[src/rtl/quad_pkg.sv]
// ============================================================================
// quad_pkg : shared constants for the quadrature encoder chain
// Rev 1.0  : initial release
// ============================================================================
`default_nettype none

package quad_pkg;

  localparam logic DIR_CW  = 1'b1;
  localparam logic DIR_ACW = 1'b0;

  // Defaults shared with the decoder and the game top
  localparam int   DEF_POS_W      = 8;
  localparam int   DEF_POS_MAX    = 255;
  localparam int   DEF_HOME_POS   = 0;
  localparam bit   DEF_WRAP_EN    = 1'b0;
  localparam int   DEF_WIN_CYCLES = 1000000;
  localparam int   DEF_RATE_W     = 8;

endpackage

`default_nettype wire

[src/rtl/quad_position_tracker_if.sv]
// ============================================================================
// quad_position_tracker_if : position-change event valid/ready channel
// Rev 1.0  : initial release
// ============================================================================
`default_nettype none

interface quad_position_tracker_if #(
  parameter int POS_W = 8
);

  logic             evt_valid_out;
  logic             evt_ready_in;
  logic [POS_W-1:0] evt_pos_out;
  logic             evt_dir_out;
  logic             evt_ovf_out;

  modport master (
    output evt_valid_out,
    input  evt_ready_in,
    output evt_pos_out,
    output evt_dir_out,
    output evt_ovf_out
  );

  modport slave (
    input  evt_valid_out,
    output evt_ready_in,
    input  evt_pos_out,
    input  evt_dir_out,
    input  evt_ovf_out
  );

endinterface

`default_nettype wire

[src/rtl/quad_rate_meter.sv]
// ============================================================================
// quad_rate_meter : counts step pulses per fixed window, saturating
// Rev 1.0  : initial release
// ============================================================================
`default_nettype none

module quad_rate_meter
  import quad_pkg::*;
#(
  parameter int WIN_CYCLES = DEF_WIN_CYCLES,
  parameter int RATE_W     = DEF_RATE_W
) (
  input  wire logic              clk_in,
  input  wire logic              rst_in,
  input  wire logic              step_in,
  output logic [RATE_W-1:0]      rate_out,
  output logic                   rate_valid_out
);

  localparam int WIN_W = $clog2(WIN_CYCLES);
  localparam logic [WIN_W-1:0] WIN_LAST = WIN_W'(WIN_CYCLES - 1);

  logic [WIN_W-1:0]  win_cnt;
  logic [RATE_W-1:0] step_cnt;
  logic [RATE_W-1:0] step_cnt_nx;
  logic              terminal;

  assign terminal = (win_cnt == WIN_LAST);

  // Includes the terminal cycle's own step so no pulse falls between windows
  assign step_cnt_nx = (step_in && (step_cnt != {RATE_W{1'b1}})) ?
                       step_cnt + RATE_W'(1) : step_cnt;

  always_ff @(posedge clk_in or negedge rst_in) begin
    if (!rst_in) begin
      win_cnt        <= '0;
      step_cnt       <= '0;
      rate_out       <= '0;
      rate_valid_out <= 1'b0;
    end else begin
      if (terminal) begin
        win_cnt        <= '0;
        step_cnt       <= '0;
        rate_out       <= step_cnt_nx;
        rate_valid_out <= 1'b1;
      end else begin
        win_cnt        <= win_cnt + WIN_W'(1);
        step_cnt       <= step_cnt_nx;
        rate_valid_out <= 1'b0;
      end
    end
  end

endmodule

`default_nettype wire

[src/rtl/quad_position_tracker.sv]
// ============================================================================
// quad_position_tracker : bounded position, home-on-index, events and rate
// Rev 1.0  : initial release
// ============================================================================
`default_nettype none

module quad_position_tracker
  import quad_pkg::*;
#(
  parameter int POS_W      = DEF_POS_W,
  parameter int POS_MAX    = DEF_POS_MAX,
  parameter int HOME_POS   = DEF_HOME_POS,
  parameter bit WRAP_EN    = DEF_WRAP_EN,
  parameter int WIN_CYCLES = DEF_WIN_CYCLES,
  parameter int RATE_W     = DEF_RATE_W
) (
  input  wire logic              clk_in,
  input  wire logic              rst_in,
  input  wire logic              cw_in,
  input  wire logic              acw_in,
  input  wire logic              idx_in,
  input  wire logic              clr_in,
  output logic [POS_W-1:0]       pos_out,
  output logic                   dir_out,
  output logic                   lim_out,
  output logic [RATE_W-1:0]      rate_out,
  output logic                   rate_valid_out,
  quad_position_tracker_if.master evt
);

  localparam logic [POS_W-1:0] P_MAX  = POS_W'(POS_MAX);
  localparam logic [POS_W-1:0] P_HOME = POS_W'(HOME_POS);

  logic             idx_s1, idx_s2, idx_s3;
  logic             idx_rise;
  logic             up_step, dn_step;
  logic [POS_W-1:0] pos_nx;
  logic             dir_nx;
  logic             lim_nx;
  logic             evt_gen;
  logic             slot_free;
  logic             handshake;

  // idx_s3 only remembers the synchronised level for edge detection
  always_ff @(posedge clk_in or negedge rst_in) begin
    if (!rst_in) begin
      idx_s1 <= 1'b0;
      idx_s2 <= 1'b0;
      idx_s3 <= 1'b0;
    end else begin
      idx_s1 <= idx_in;
      idx_s2 <= idx_s1;
      idx_s3 <= idx_s2;
    end
  end

  assign idx_rise = idx_s2 & ~idx_s3;
  assign up_step  = cw_in & ~acw_in;
  assign dn_step  = acw_in & ~cw_in;

  always_comb begin
    pos_nx  = pos_out;
    dir_nx  = dir_out;
    lim_nx  = 1'b0;
    evt_gen = 1'b0;
    if (clr_in || idx_rise) begin
      pos_nx  = P_HOME;
      evt_gen = 1'b1;
    end else if (up_step) begin
      dir_nx = DIR_CW;
      if (pos_out == P_MAX) begin
        if (WRAP_EN) begin
          pos_nx  = '0;
          evt_gen = 1'b1;
        end else begin
          lim_nx = 1'b1;
        end
      end else begin
        pos_nx  = pos_out + POS_W'(1);
        evt_gen = 1'b1;
      end
    end else if (dn_step) begin
      dir_nx = DIR_ACW;
      if (pos_out == '0) begin
        if (WRAP_EN) begin
          pos_nx  = P_MAX;
          evt_gen = 1'b1;
        end else begin
          lim_nx = 1'b1;
        end
      end else begin
        pos_nx  = pos_out - POS_W'(1);
        evt_gen = 1'b1;
      end
    end
  end

  always_ff @(posedge clk_in or negedge rst_in) begin
    if (!rst_in) begin
      pos_out <= P_HOME;
      dir_out <= 1'b0;
      lim_out <= 1'b0;
    end else begin
      pos_out <= pos_nx;
      dir_out <= dir_nx;
      lim_out <= lim_nx;
    end
  end

  assign handshake = evt.evt_valid_out & evt.evt_ready_in;
  assign slot_free = ~evt.evt_valid_out | evt.evt_ready_in;

  always_ff @(posedge clk_in or negedge rst_in) begin
    if (!rst_in) begin
      evt.evt_valid_out <= 1'b0;
      evt.evt_pos_out   <= '0;
      evt.evt_dir_out   <= 1'b0;
      evt.evt_ovf_out   <= 1'b0;
    end else begin
      if (evt_gen && slot_free) begin
        evt.evt_valid_out <= 1'b1;
        evt.evt_pos_out   <= pos_nx;
        evt.evt_dir_out   <= dir_nx;
      end else if (handshake) begin
        evt.evt_valid_out <= 1'b0;
      end
      // A drop implies a busy slot, so it can never coincide with a handshake
      if (evt_gen && !slot_free) begin
        evt.evt_ovf_out <= 1'b1;
      end else if (handshake) begin
        evt.evt_ovf_out <= 1'b0;
      end
    end
  end

  quad_rate_meter #(
    .WIN_CYCLES (WIN_CYCLES),
    .RATE_W     (RATE_W)
  ) u_rate_meter (
    .clk_in         (clk_in),
    .rst_in         (rst_in),
    .step_in        (up_step | dn_step),
    .rate_out       (rate_out),
    .rate_valid_out (rate_valid_out)
  );

endmodule

`default_nettype wire
[src/flat_wrapper.sv]
// flat-port wrapper written by rule: the top's interface ports become plain ports
module quad_position_tracker_flat import quad_pkg::*;
#(
  parameter int POS_W      = DEF_POS_W,
  parameter int POS_MAX    = DEF_POS_MAX,
  parameter int HOME_POS   = DEF_HOME_POS,
  parameter bit WRAP_EN    = DEF_WRAP_EN,
  parameter int WIN_CYCLES = DEF_WIN_CYCLES,
  parameter int RATE_W     = DEF_RATE_W
)
  (clk_in, rst_in, cw_in, acw_in, idx_in, clr_in, pos_out, dir_out, lim_out, rate_out, rate_valid_out, evt_evt_valid_out, evt_evt_ready_in, evt_evt_pos_out, evt_evt_dir_out, evt_evt_ovf_out);
  quad_position_tracker_if #(.POS_W(POS_W)) evt_i ();
  input  wire logic clk_in;
  input  wire logic rst_in;
  input  wire logic cw_in;
  input  wire logic acw_in;
  input  wire logic idx_in;
  input  wire logic clr_in;
  output logic [POS_W-1:0] pos_out;
  output logic dir_out;
  output logic lim_out;
  output logic [RATE_W-1:0] rate_out;
  output logic rate_valid_out;
  output wire logic [$bits(evt_i.evt_valid_out)-1:0] evt_evt_valid_out;
  input wire logic [$bits(evt_i.evt_ready_in)-1:0] evt_evt_ready_in;
  output wire logic [$bits(evt_i.evt_pos_out)-1:0] evt_evt_pos_out;
  output wire logic [$bits(evt_i.evt_dir_out)-1:0] evt_evt_dir_out;
  output wire logic [$bits(evt_i.evt_ovf_out)-1:0] evt_evt_ovf_out;
  assign evt_evt_valid_out = evt_i.evt_valid_out;
  assign evt_i.evt_ready_in = evt_evt_ready_in;
  assign evt_evt_pos_out = evt_i.evt_pos_out;
  assign evt_evt_dir_out = evt_i.evt_dir_out;
  assign evt_evt_ovf_out = evt_i.evt_ovf_out;
  quad_position_tracker #(.POS_W(POS_W), .POS_MAX(POS_MAX), .HOME_POS(HOME_POS), .WRAP_EN(WRAP_EN), .WIN_CYCLES(WIN_CYCLES), .RATE_W(RATE_W)) u_core (.clk_in(clk_in), .rst_in(rst_in), .cw_in(cw_in), .acw_in(acw_in), .idx_in(idx_in), .clr_in(clr_in), .pos_out(pos_out), .dir_out(dir_out), .lim_out(lim_out), .rate_out(rate_out), .rate_valid_out(rate_valid_out), .evt(evt_i));
endmodule
[config.mk]
export PLATFORM = asap7
export DESIGN_NAME = quad_position_tracker_flat
export DESIGN_NICKNAME = d
export VERILOG_FILES = /design/src/rtl/quad_pkg.sv /design/src/rtl/quad_position_tracker_if.sv /design/src/rtl/quad_rate_meter.sv /design/src/rtl/quad_position_tracker.sv /design/src/flat_wrapper.sv
export SDC_FILE = /design/constraint.sdc
export NUM_CORES = 1
export LEC_CHECK = 0
export BUFFER_PORTS_ARGS = -buffer_cell BUFx2_ASAP7_75t_R
export CAP_MARGIN = 20
export CORE_MARGIN = 0.75
export CORE_UTILIZATION = 27
export CORNER = TC
export DETAILED_ROUTE_END_ITERATION = 6
export GPL_ROUTABILITY_DRIVEN = 0
export RECOVER_POWER = 25
export SYNTH_ARGS = -nofsm -noshare
export SYNTH_HDL_FRONTEND = slang
export SYNTH_SLANG_ARGS = --single-unit
[constraint.sdc]
# times in ps, capacitances in fF
create_clock -name clk_in -period 350 [get_ports clk_in]
set_clock_uncertainty 20 [all_clocks]
set_input_delay 0 -clock clk_in [delete_from_list [all_inputs] [get_ports clk_in]]
set_output_delay 0 -clock clk_in [all_outputs]
set_load 1 [all_outputs]
Word level (Yosys, flattened, before mapping):

Cells that the tools add are included.

* register bits after elaboration: 61
* input port bits: 7
* output and inout port bits: 30
* logic and storage cells: 64

* add/sub/neg operators: 4
* eq/ne operators: 3
* muxes and demuxes: 25
* bitwise gates (word level): 10
* reductions and logical operators: 8

Operator list (count)
* 2-to-1 mux 8 bit: 7
* adder 20 x 1 -> 20 bit (second input constant): 1
* equality test 20 bit (second input constant): 1
* 2-to-1 mux 20 bit: 1
* 2-to-1 mux 1 bit: 17
* adder 8 x 1 -> 8 bit (second input constant): 2
* equality test 8 bit (second input constant): 1
* zero test 8 bit: 1
* != test 8 bit (second input constant): 1
* subtractor 8 x 1 -> 8 bit (second input constant): 1
* bitwise AND 1 bit: 4
* NOT 1 bit: 4
* nonzero test 2 bit: 2
* logical AND 1 bit: 3
* bitwise OR 1 bit: 2
* zero test 1 bit: 1
* logical OR 1 bit: 1

Logic depth before layout (Yosys ltp):

Gate-level depths: netlist of run 1.

* word-level depth: 7
* mapped depth: 8
* gate-level depth less buffers: 5

Cells and area by module:

Synthesis of run 1 repeated with hierarchy kept, for this count alone.

* cell total of the unflattened synthesis: 332
* area, all modules: 50.782 sq um

Modules (own cells, without submodules)
* quad_rate_meter: instances 1, cells an instance 172, area each 28.839 sq um, sequential area each 14.026 sq um
* quad_position_tracker: instances 1, cells an instance 160, area each 21.943 sq um, sequential area each 9.098 sq um

Worst setup path after synthesis of run 1:

Ideal clock, no wire load.

* kind: register -> register
* start: register u_core.u_rate_meter.win_cnt[0]
* end: register u_core.u_rate_meter.win_cnt[14]
* library setup time: 18.8 ps
* data arrival time: 290.8 ps
* required time: 311.2 ps
* setup slack: 20.5 ps
* stages on the path, launching flop included: 7
* path buffers: 1
* period minus slack after synthesis: 329.5 ps
* cells stage by stage: DFFASRHQNx1 > OR5x1 > OR4x1 > BUFx3 > OR3x1 > XOR2x2 > AND2x2

* longest elaborated chain between the ends: 2
* elaborated cells on any way between the ends: 3
* those cells by class: 1 x add/sub; 1 x eq/ne; 1 x mux

Ends and longest elaborated chain
* start, declared: line quad_rate_meter.sv:23 `logic [WIN_W-1:0] win_cnt;`
* start signal, assigned: line quad_rate_meter.sv:47 `win_cnt <= win_cnt + WIN_W'(1);`
* adder 20 x 1 -> 20 bit / equality test 20 bit (equally long branches): line quad_rate_meter.sv:47, quad_rate_meter.sv:28
* 2-to-1 mux 20 bit (*): line quad_rate_meter.sv:41 `if (terminal) begin`

Every way passes the cells marked *; elsewhere a longest branch is shown, timed or not.
A chain may end at the register's enable or synchronous reset.

Final worst setup path of run 1:

* start: register u_core.u_rate_meter.win_cnt[3]
* end: register u_core.u_rate_meter.win_cnt[14]

The elaborated chain is that of the path after synthesis.

==> key figures, run 1 <==
Run status
  • Status: finished clean

Timing
  • Worst-Margin Slew: 152 ps
  • Total Negative Setup Slacks: 0 ps
  • Unrepaired setup endpoints after global routing: false
  • Number of max-slew violations in the final report: 0
  • Max-slew headroom: 52.4%
  • Peak Freq: 2.98 GHz
  • Final cycle utilization of the critical path: 95.9%
  • Min cycle time layout: 336 ps
  • Hold violation count in the final report: 0
  • Setup violators final: 0

Detailed routing
  • M3 WL: 457 um
  • Routed vias/inst: 5.94
  • DR iter-0 viols: 64
  • WL per Instance: 1.61 um
  • Via count: 3,242
  • Highest metal used: M5
  • Count of antenna-violating nets left after detailed routing: 0
  • Post-route M2 wirelength: 337 um
  • Routed WL: 878 um
  • Routed wl M4: 66 um
  • Drt first pass iters: 2
  • DRC errors left: 0

Clock network
  • Worst-skew pair later-pin latency: 61 ps
  • Clk buf depth: 2
  • Number of gates resized after CTS: 0
  • Clock tree from TritonCTS: built
  • Number of buffers inserted during clock tree synthesis: 9
  • Root cell of the clock tree: BUFx4_ASAP7_75t_R
  • CTS clock-pin slew for the worst setup and hold paths: 19 ps
  • Setup fix buffers added after clock tree synthesis: 0
  • Number of H-tree levels: 3
  • Clock Sink Count: 61

Finish
  • Number of nets in the final layout: 452
  • Area growth from synthesis to layout: 22.5%
  • Leading cell type in the layout, fill and taps excluded: BUFx2_ASAP7_75t_R
  • Commonest cells after routing, fill and taps aside: 62 x BUFx2_ASAP7_75t_R, 61 x DFFASRHQNx1_ASAP7_75t_R, 61 x TIEHIx1_ASAP7_75t_R, 51 x INVx1_ASAP7_75t_R, 25 x AO21x1_ASAP7_75t_R
  • End-of-flow core utilization: 34.0%
  • Final antenna diode count: 0
  • Share of layout cells above drive strength 1: 37.8%

Global routing
  • Global routing usage summed across all routing layers: 5.28%
  • Remaining global-route overflow: 0
  • Global-route wire length before repair: 1450 um
  • Vias in the first global route: 3,146
  • Maximum number of pins on one net before global-route repair: 34

Setup path
  • FF-to-FF path depth: 5
  • Worst reg2reg setup slack: 14 ps
  • Largest fanout on the critical path: 9
  • Type of the setup path with the least slack: reg2reg
  • Critical Path Sink Type: flip-flop
  • Worst EP required: 373 ps
  • Launching point of the worst reg2reg path: u_core.u_rate_meter.win_cnt[3]
  • CP Data Arrival Time: 359 ps
  • Worst R2R End: u_core.u_rate_meter.win_cnt[14]
  • Kind of start point of the critical path: flip-flop

Place
  • HPWL Detailed: 652 um
  • Input/output buffers: 36

Run
  • Count of max-cap constraint violations: 0

Hold path
  • Critical hold path startpoint: acw_in
  • Number of cells on the worst hold path: 5
  • Worst hold endpoint: u_core.pos_out[5]
  • Worst hold-check path type: in2reg

Synth
  • Mean area per synthesized cell: 0.148 um2
  • Post-synthesis cell count: 322
  • Sequential-to-total area share from yosys stat: 48.6%
  • Count of cell types in the netlist: 35
  • Yosys synthesis warning count: 1
  • Number of synthesized register bits: 61
  • Mapped Area: 47.5 um2

Power
  • Cell leakage power: 0.0421 uW
  • Pwr dens: 8010 nW/um2
  • VDD IR max: 0.00189 V

Floorplanning
  • Core Footprint: 171 um2
  • Num rows: 48
  • Starting Density: 27.7%
  • Die area: 218 um2
  • Number of top-level pins: 37
  • Die boundary width: 14.8 um
  • Die extent in y: 14.8 um
[layout make-up]
| type | count | area [um2] |
|---|---|---|
| clock buffer | 16 | 1.76 |
| fill | 843 | 113 |
| inverter | 53 | 2.35 |
| multi-input combinational | 191 | 20.4 |
| sequential | 61 | 23.1 |
| tap | 96 | 2.80 |
| tie | 61 | 2.67 |
| timing repair buffer | 68 | 5.10 |
[state kept, by name (all words and copies together), names as in the netlist]
signal,count
u_core.u_rate_meter.rate_valid_out,1
u_core.lim_out,1
u_core.idx_s3,1
u_core.evt.evt_pos_out,8
u_core.idx_s2,1
u_core.u_rate_meter.step_cnt,8
u_core.evt.evt_valid_out,1
u_core.pos_out,8
u_core.idx_s1,1
u_core.evt.evt_ovf_out,1
u_core.u_rate_meter.win_cnt,20
u_core.evt.evt_dir_out,1
u_core.dir_out,1
u_core.u_rate_meter.rate_out,8
[power breakdown]
part | internal, uW | switching, uW
clock network | 87.9 | 70.0
registers | 164 | 18.5
logic | 65.7 | 60.2
total | 318 | 149
[worst max-delay path by stage]
stage / from / endpoint / slack (ps)
2_1_floorplan: u_core.u_rate_meter.win_cnt[0] / u_core.u_rate_meter.win_cnt[14] / 20
3_3_place_gp: u_core.u_rate_meter.win_cnt[3] / u_core.u_rate_meter.win_cnt[14] / 22
3_5_place_dp: u_core.u_rate_meter.win_cnt[3] / u_core.u_rate_meter.win_cnt[14] / 19
4_1_cts: u_core.u_rate_meter.win_cnt[3] / u_core.u_rate_meter.win_cnt[14] / 14
5_1_grt: u_core.u_rate_meter.win_cnt[3] / u_core.u_rate_meter.win_cnt[14] / 6
6_report: u_core.u_rate_meter.win_cnt[3] / u_core.u_rate_meter.win_cnt[14] / 14
[worst max-delay path, stage by stage, from the launching register on]
cell and delay, ps:
DFFASRHQNx1_ASAP7_75t_R 68, OR5x1_ASAP7_75t_R 58, OR4x1_ASAP7_75t_R 68, OR3x1_ASAP7_75t_R 47, XOR2x2_ASAP7_75t_R 37, AND2x2_ASAP7_75t_R 19
[cells in the mapped netlist (all sizes together)]
library cell / number / area share, %
NAND2: 8 / 1.5
AOI22: 2 / 0.61
OR2: 8 / 1.5
OR4: 13 / 2.9
AO32: 5 / 1.2
BUF: 16 / 3.4
AOI21: 5 / 1.2
MAJ: 2 / 0.55
AO211: 1 / 0.49
INV: 53 / 4.9
OA21: 17 / 3.6
OR5: 5 / 1.2
XNOR2: 11 / 3.7
AND2: 24 / 4.4
OR3: 15 / 2.8
DFFASRHQN: 61 / 49
OA31: 1 / 0.46
OA211: 6 / 1.5
TIEHI: 1 / 0.092
AND4: 4 / 0.89
AND5: 1 / 0.61
AND3: 9 / 1.7
NOR2: 10 / 1.8
AO21: 26 / 4.8
OAI21: 7 / 1.7
XOR2: 9 / 3.0
AOI211: 2 / 0.74
[through the flow]
stage | worst slack [ps] | std cells | hold slack, ps | area (um2) | power [uW]
global route | 5.54 | 546 | 0.364 | 58.2 | 485
floorplan | 20.5 | 382 | -41.2 | 50.2 | 288
global placement | 22.2 | 509 | -14.4 | 55.0 | 307
CTS | 14.5 | 546 | 1.65 | 58.3 | 471
detailed placement | 19.1 | 509 | -14.4 | 55.0 | 309
finish | 14.2 | 546 | 3.40 | 58.2 | 466
[per-layer routing]
layer	vias up	track usage [%]
M7	-	0
M6	0	0
M5	0	1.24
M4	30	2.09
M3	138	11.1
M2	1819	11.2
M1	1255	-
[cell families (layout without fill, tap and decap cells)]
kind of cell	after synthesis	in the layout	synth area share (%)
fa+ha+maj	2	2	0.552
other cells	1	61	0.0920
compound gates	72	72	16.4
flops	61	61	48.6
simple gates	97	97	19.2
buf+inv	69	137	8.31
xor+xnor	20	20	6.78
[timing repair]
action / CTS / global route
hold buffers: 21 / 0
setup endpoints to repair: 0 / 0
hold endpoints to repair: 50 / 0
Note: power is estimated with default switching activity, not from simulation.
==> inputs of run 2 (changes only) <==
Settings changed: CORE_ASPECT_RATIO set to 1.75.
==> run 2 against run 1 <==
Routed wire length is 3.1% higher. Critical path depth is the same. Clock-buffer cell count down 1. Non-clock buffer count shrank 2. Maximum frequency rose by 0.24%. Flip-flop and latch count is the same. Utilization is 0.27 points higher. Clock power about the same. Global-route usage barely moved. Total power up 0.67%.
==> key figures, run 2 (same netlist as run 1, synthesis figures left out) <==
Finish
  • Commonest cells after routing, fill and taps aside: 61 x DFFASRHQNx1_ASAP7_75t_R, 61 x TIEHIx1_ASAP7_75t_R, 59 x BUFx2_ASAP7_75t_R, 51 x INVx1_ASAP7_75t_R, 25 x AO21x1_ASAP7_75t_R
  • Max reg flops: 20
  • Share of layout cells above drive strength 1: 37.4%
  • Top reg by flops: u_core.u_rate_meter.win_cnt
  • Number of nets in the final layout: 450
  • Area growth from synthesis to layout: 24.3%
  • Register area: 23.1 um2
  • Area occupied by multi-input gates: 20.4 um2
  • Final antenna diode count: 0
  • Layout filler cell count: 838

Power
  • Cell leakage power: 0.0421 uW
  • Pwr dens: 7950 nW/um2
  • VDD IR max: 0.00208 V
  • Power, Total: 470 uW

Global routing
  • Vias in the first global route: 3,217
  • Remaining global-route overflow: 0
  • Global-route wire length before repair: 1500 um
  • Maximum number of pins on one net before global-route repair: 41
  • Global routing usage summed across all routing layers: 5.27%

Detailed routing
  • M3 WL: 536 um
  • Via count: 3,247
  • DRC errors left: 0
  • WL per Instance: 1.57 um
  • Count of antenna-violating nets left after detailed routing: 0
  • Post-route M2 wirelength: 303 um
  • Routed WL: 905 um
  • Drt first pass iters: 2
  • Routed wl M4: 42 um
  • Routed vias/inst: 5.65
  • DR iter-0 viols: 58

Timing
  • Setup violators final: 0
  • Final critical-path setup slack: 15.0 ps
  • Unrepaired setup endpoints after global routing: false
  • Final cycle utilization of the critical path: 95.7%
  • Hold violation count in the final report: 0
  • Worst hold slack after final layout: 1.34 ps
  • Max-slew headroom: 42.3%
  • Worst-Margin Slew: 185 ps
  • Number of max-slew violations in the final report: 0
  • Peak Freq: 2.98 GHz
  • Min cycle time layout: 335 ps
  • Total Negative Setup Slacks: 0 ps

Setup path
  • Launching point of the worst reg2reg path: u_core.u_rate_meter.win_cnt[3]
  • CP Data Arrival Time: 359 ps
  • Worst R2R End: u_core.u_rate_meter.win_cnt[14]
  • Worst reg2reg setup slack: 15 ps
  • Largest fanout on the critical path: 9
  • Kind of start point of the critical path: flip-flop
  • FF-to-FF path depth: 5
  • Worst EP required: 374 ps
  • Critical Path Sink Type: flip-flop
  • Type of the setup path with the least slack: reg2reg

Place
  • HPWL Detailed: 675 um
  • Input/output buffers: 36
  • Post-placement worst setup slack: 19.2 ps

Clock network
  • Number of gates resized after CTS: 0
  • Clk buf depth: 2
  • Clock tree from TritonCTS: built
  • Clock Sink Count: 61
  • Post-cts hold buffer count: 20
  • CTS clock-pin slew for the worst setup and hold paths: 19 ps
  • Number of buffers inserted during clock tree synthesis: 9
  • Root cell of the clock tree: BUFx4_ASAP7_75t_R
  • Setup fix buffers added after clock tree synthesis: 0
  • Number of H-tree levels: 3
  • Worst-skew pair later-pin latency: 61 ps

Floorplanning
  • Number of top-level pins: 37
  • Num rows: 64
  • Starting Density: 27.5%
  • Core Footprint: 173 um2
  • Die area: 220 um2
  • Die extent in y: 19.1 um
  • Die boundary width: 11.5 um

Hold path
  • Worst hold endpoint: u_core.lim_out
  • Critical hold path startpoint: clr_in
  • Number of cells on the worst hold path: 5
  • Worst hold-check path type: in2reg

Run
  • Count of max-cap constraint violations: 0

Run status
  • Status: finished clean
run 2: worst max-delay path by stage:
stage | depth (start not counted) | to | startpoint | slack (ps)
6_report | 5 | u_core.u_rate_meter.win_cnt[14] | u_core.u_rate_meter.win_cnt[3] | 15
5_1_grt | 5 | u_core.u_rate_meter.win_cnt[14] | u_core.u_rate_meter.win_cnt[3] | 7
4_1_cts | 5 | u_core.u_rate_meter.win_cnt[14] | u_core.u_rate_meter.win_cnt[3] | 15
3_5_place_dp | 5 | u_core.u_rate_meter.win_cnt[14] | u_core.u_rate_meter.win_cnt[3] | 19
3_3_place_gp | 5 | u_core.u_rate_meter.win_cnt[14] | u_core.u_rate_meter.win_cnt[3] | 22
2_1_floorplan | 6 | u_core.u_rate_meter.win_cnt[14] | u_core.u_rate_meter.win_cnt[0] | 20
run 2: power breakdown:
group / internal (uW) / total [uW] / leakage, uW / switching (uW)
combinational: 65.7 / 126 / 0.0304 / 59.7
clock: 91.9 / 161 / 0.00223 / 68.9
sequential: 164 / 183 / 0.00946 / 19.1
total: 322 / 470 / 0.0421 / 148
run 2: critical path, cell delays in order, from the launching register on:
cell and delay (ps):
DFFASRHQNx1_ASAP7_75t_R 67, OR5x1_ASAP7_75t_R 58, OR4x1_ASAP7_75t_R 68, OR3x1_ASAP7_75t_R 46, XOR2x2_ASAP7_75t_R 37, AND2x2_ASAP7_75t_R 19
run 2: metal layers:
metal	track usage, %	vias up	part of all wire (%)
M7	0	-	0
M6	0	0	0
M5	1.68	0	2.5
M4	1.50	27	4.6
M3	12.7	97	59
M2	9.35	1874	33
M1	-	1249	-
run 2: cell type report:
cell class              count  share of cell area, %
well taps                 128                   6.32
tie cells                  61                   4.52
inverters                  53                   3.97
clock buffers              15                   3.03
multi-input cells         191                   34.6
repair buffers             66                   8.46
flip-flops and latches     61                   39.1
run 2: metrics by stage:
stage	cells	util (%)	cell area (um2)
final	575	34.2	59.1
after global placement	540	32.4	55.9
after CTS	575	34.2	59.1
after global routing	575	34.2	59.1
after floorplan	382	-	50.2
after detailed placement	540	32.4	55.9
==> inputs of run 3 (changes only) <==
Settings changed: MAX_ROUTING_LAYER set to M5.
==> run 3 against run 2 <==
Die area unchanged. Combinational power about the same. Final cell count up 0.17%. Final area barely moved. Routed wire length is the same. Total power fell by 0.66%. Maximum frequency decreased by 0.27%. Critical endpoint unchanged. Largest cell class unchanged. Largest power group unchanged.
==> key figures, run 3 (same netlist as run 1, synthesis figures left out) <==
Run status
  • Status: finished clean

Run
  • Count of max-cap constraint violations: 0

Clock network
  • Worst-skew pair later-pin latency: 61 ps
  • CTS clock-pin slew for the worst setup and hold paths: 20 ps
  • Clk buf depth: 2
  • Root cell of the clock tree: BUFx4_ASAP7_75t_R
  • Number of buffers inserted during clock tree synthesis: 9
  • Clock Sink Count: 61
  • Number of gates resized after CTS: 0
  • Post-cts hold buffer count: 20
  • Clock tree from TritonCTS: built
  • Setup fix buffers added after clock tree synthesis: 0
  • Number of H-tree levels: 3

Timing
  • Number of max-slew violations in the final report: 0
  • Unrepaired setup endpoints after global routing: false
  • Worst hold slack after final layout: 1.16 ps
  • Min cycle time layout: 336 ps
  • Hold violation count in the final report: 0
  • Max-slew headroom: 43.7%
  • Worst-Margin Slew: 180 ps
  • Final cycle utilization of the critical path: 96.0%
  • Peak Freq: 2.98 GHz
  • Setup violators final: 0
  • Total Negative Setup Slacks: 0 ps

Floorplanning
  • Number of top-level pins: 37
  • Core Footprint: 173 um2
  • Num rows: 64
  • Die area: 220 um2
  • Starting Density: 27.5%
  • Die boundary width: 11.5 um
  • Die extent in y: 19.1 um

Power
  • Cell leakage power: 0.0420 uW
  • Pwr dens: 7900 nW/um2
  • VDD IR max: 0.00289 V

Detailed routing
  • Routed wl M4: 51 um
  • Drt first pass iters: 2
  • WL per Instance: 1.57 um
  • Via count: 3,185
  • DR iter-0 viols: 74
  • Routed WL: 905 um
  • Post-route M2 wirelength: 297 um
  • Count of antenna-violating nets left after detailed routing: 0
  • DRC errors left: 0
  • Routed vias/inst: 5.53
  • M3 WL: 533 um

Setup path
  • Type of the setup path with the least slack: reg2reg
  • CP Data Arrival Time: 360 ps
  • CP max-delay cell: DFFASRHQNx1_ASAP7_75t_R
  • Kind of start point of the critical path: flip-flop
  • Slowest Stage Delay on Critical Path: 68 ps
  • Kind of cell adding the most delay to the critical path: simple AND/OR/NAND/NOR gates
  • Critical Path Sink Type: flip-flop
  • Largest fanout on the critical path: 9
  • Worst EP required: 374 ps
  • Critical path buffers and inverters: 0
  • Cell-by-cell trace of the critical path: OR5x1 -> OR4x1 -> OR3x1 -> XOR2x2 -> AND2x2

Finish
  • Number of nets in the final layout: 450
  • End-of-flow core utilization: 34.2%
  • Final antenna diode count: 0
  • Share of layout cells above drive strength 1: 37.5%
  • Commonest cells after routing, fill and taps aside: 61 x BUFx2_ASAP7_75t_R, 61 x DFFASRHQNx1_ASAP7_75t_R, 61 x TIEHIx1_ASAP7_75t_R, 51 x INVx1_ASAP7_75t_R, 25 x AO21x1_ASAP7_75t_R
  • Max reg flops: 20
  • Top reg by flops: u_core.u_rate_meter.win_cnt
  • Area growth from synthesis to layout: 24.2%

Global routing
  • Global routing usage summed across all routing layers: 6.82%
  • Vias in the first global route: 3,168
  • Global-route wire length before repair: 1480 um
  • Remaining global-route overflow: 0
  • Maximum number of pins on one net before global-route repair: 41

Hold path
  • Worst hold-check path type: in2reg

Place
  • HPWL Detailed: 668 um
  • Input/output buffers: 36
[run 3: changes by cell type in the layout (fill, tap and decap cells not counted)]
cell,previous run,this run
BUFx2_ASAP7_75t_R,59,61
BUFx8_ASAP7_75t_R,3,2
[run 3: worst register-to-register path, stage by stage (launching register included)]
cell,delay (ps)
DFFASRHQNx1_ASAP7_75t_R,68
OR5x1_ASAP7_75t_R,58
OR4x1_ASAP7_75t_R,68
OR3x1_ASAP7_75t_R,48
XOR2x2_ASAP7_75t_R,37
AND2x2_ASAP7_75t_R,19
[run 3: report_power, final]
part / switching (uW) / internal, uW
combinational: 59.6 / 65.7
clock: 69.9 / 87.9
sequential: 19.2 / 164
total: 149 / 318
[run 3: layer usage]
layer / vias to the layer above / global-route usage [%] / share of wire, %
M1: 1250 / - / -
M2: 1789 / 9.23 / 33
M3: 121 / 12.6 / 59
M4: 25 / 1.52 / 5.6
M5: 0 / 1.75 / 2.5
M6: 0 / - / 0
M7: - / - / 0
[run 3: per-stage QoR]
step | instances | total power (uW) | area (um2) | setup WS (ps)
6_report | 576 | 466 | 59.1 | 14.1
5_1_grt | 576 | 486 | 59.1 | 5.33
4_1_cts | 576 | 471 | 59.1 | 14.6
3_5_place_dp | 540 | 309 | 55.9 | 18.9
3_3_place_gp | 540 | 307 | 55.9 | 22.5
2_1_floorplan | 382 | 288 | 50.2 | 20.5
[run 3: worst paths after layout]
| check | start | endpoint | slack, ps | cells past startpoint |
|---|---|---|---|---|
| min in group asynchronous | rst_in | u_core.u_rate_meter.win_cnt[7] | 28 | 6 |
| worst min-delay path | clr_in | u_core.lim_out | 1 | 5 |
| max in group asynchronous | rst_in | u_core.evt.evt_pos_out[7] | 165 | 7 |
| worst max-delay path | u_core.u_rate_meter.win_cnt[3] | u_core.u_rate_meter.win_cnt[14] | 14 | 5 |
| worst min register to register | u_core.idx_s1 | u_core.idx_s2 | 24 | 1 |
| worst max register to register | u_core.u_rate_meter.win_cnt[3] | u_core.u_rate_meter.win_cnt[14] | 14 | 5 |
[run 3: layout make-up]
class	count	area, um2
fill	844	114
sequential	61	23.1
multi-input combinational	191	20.4
timing repair buffer	66	5.00
tap	128	3.73
tie	61	2.67
inverter	53	2.35
clock buffer	16	1.76
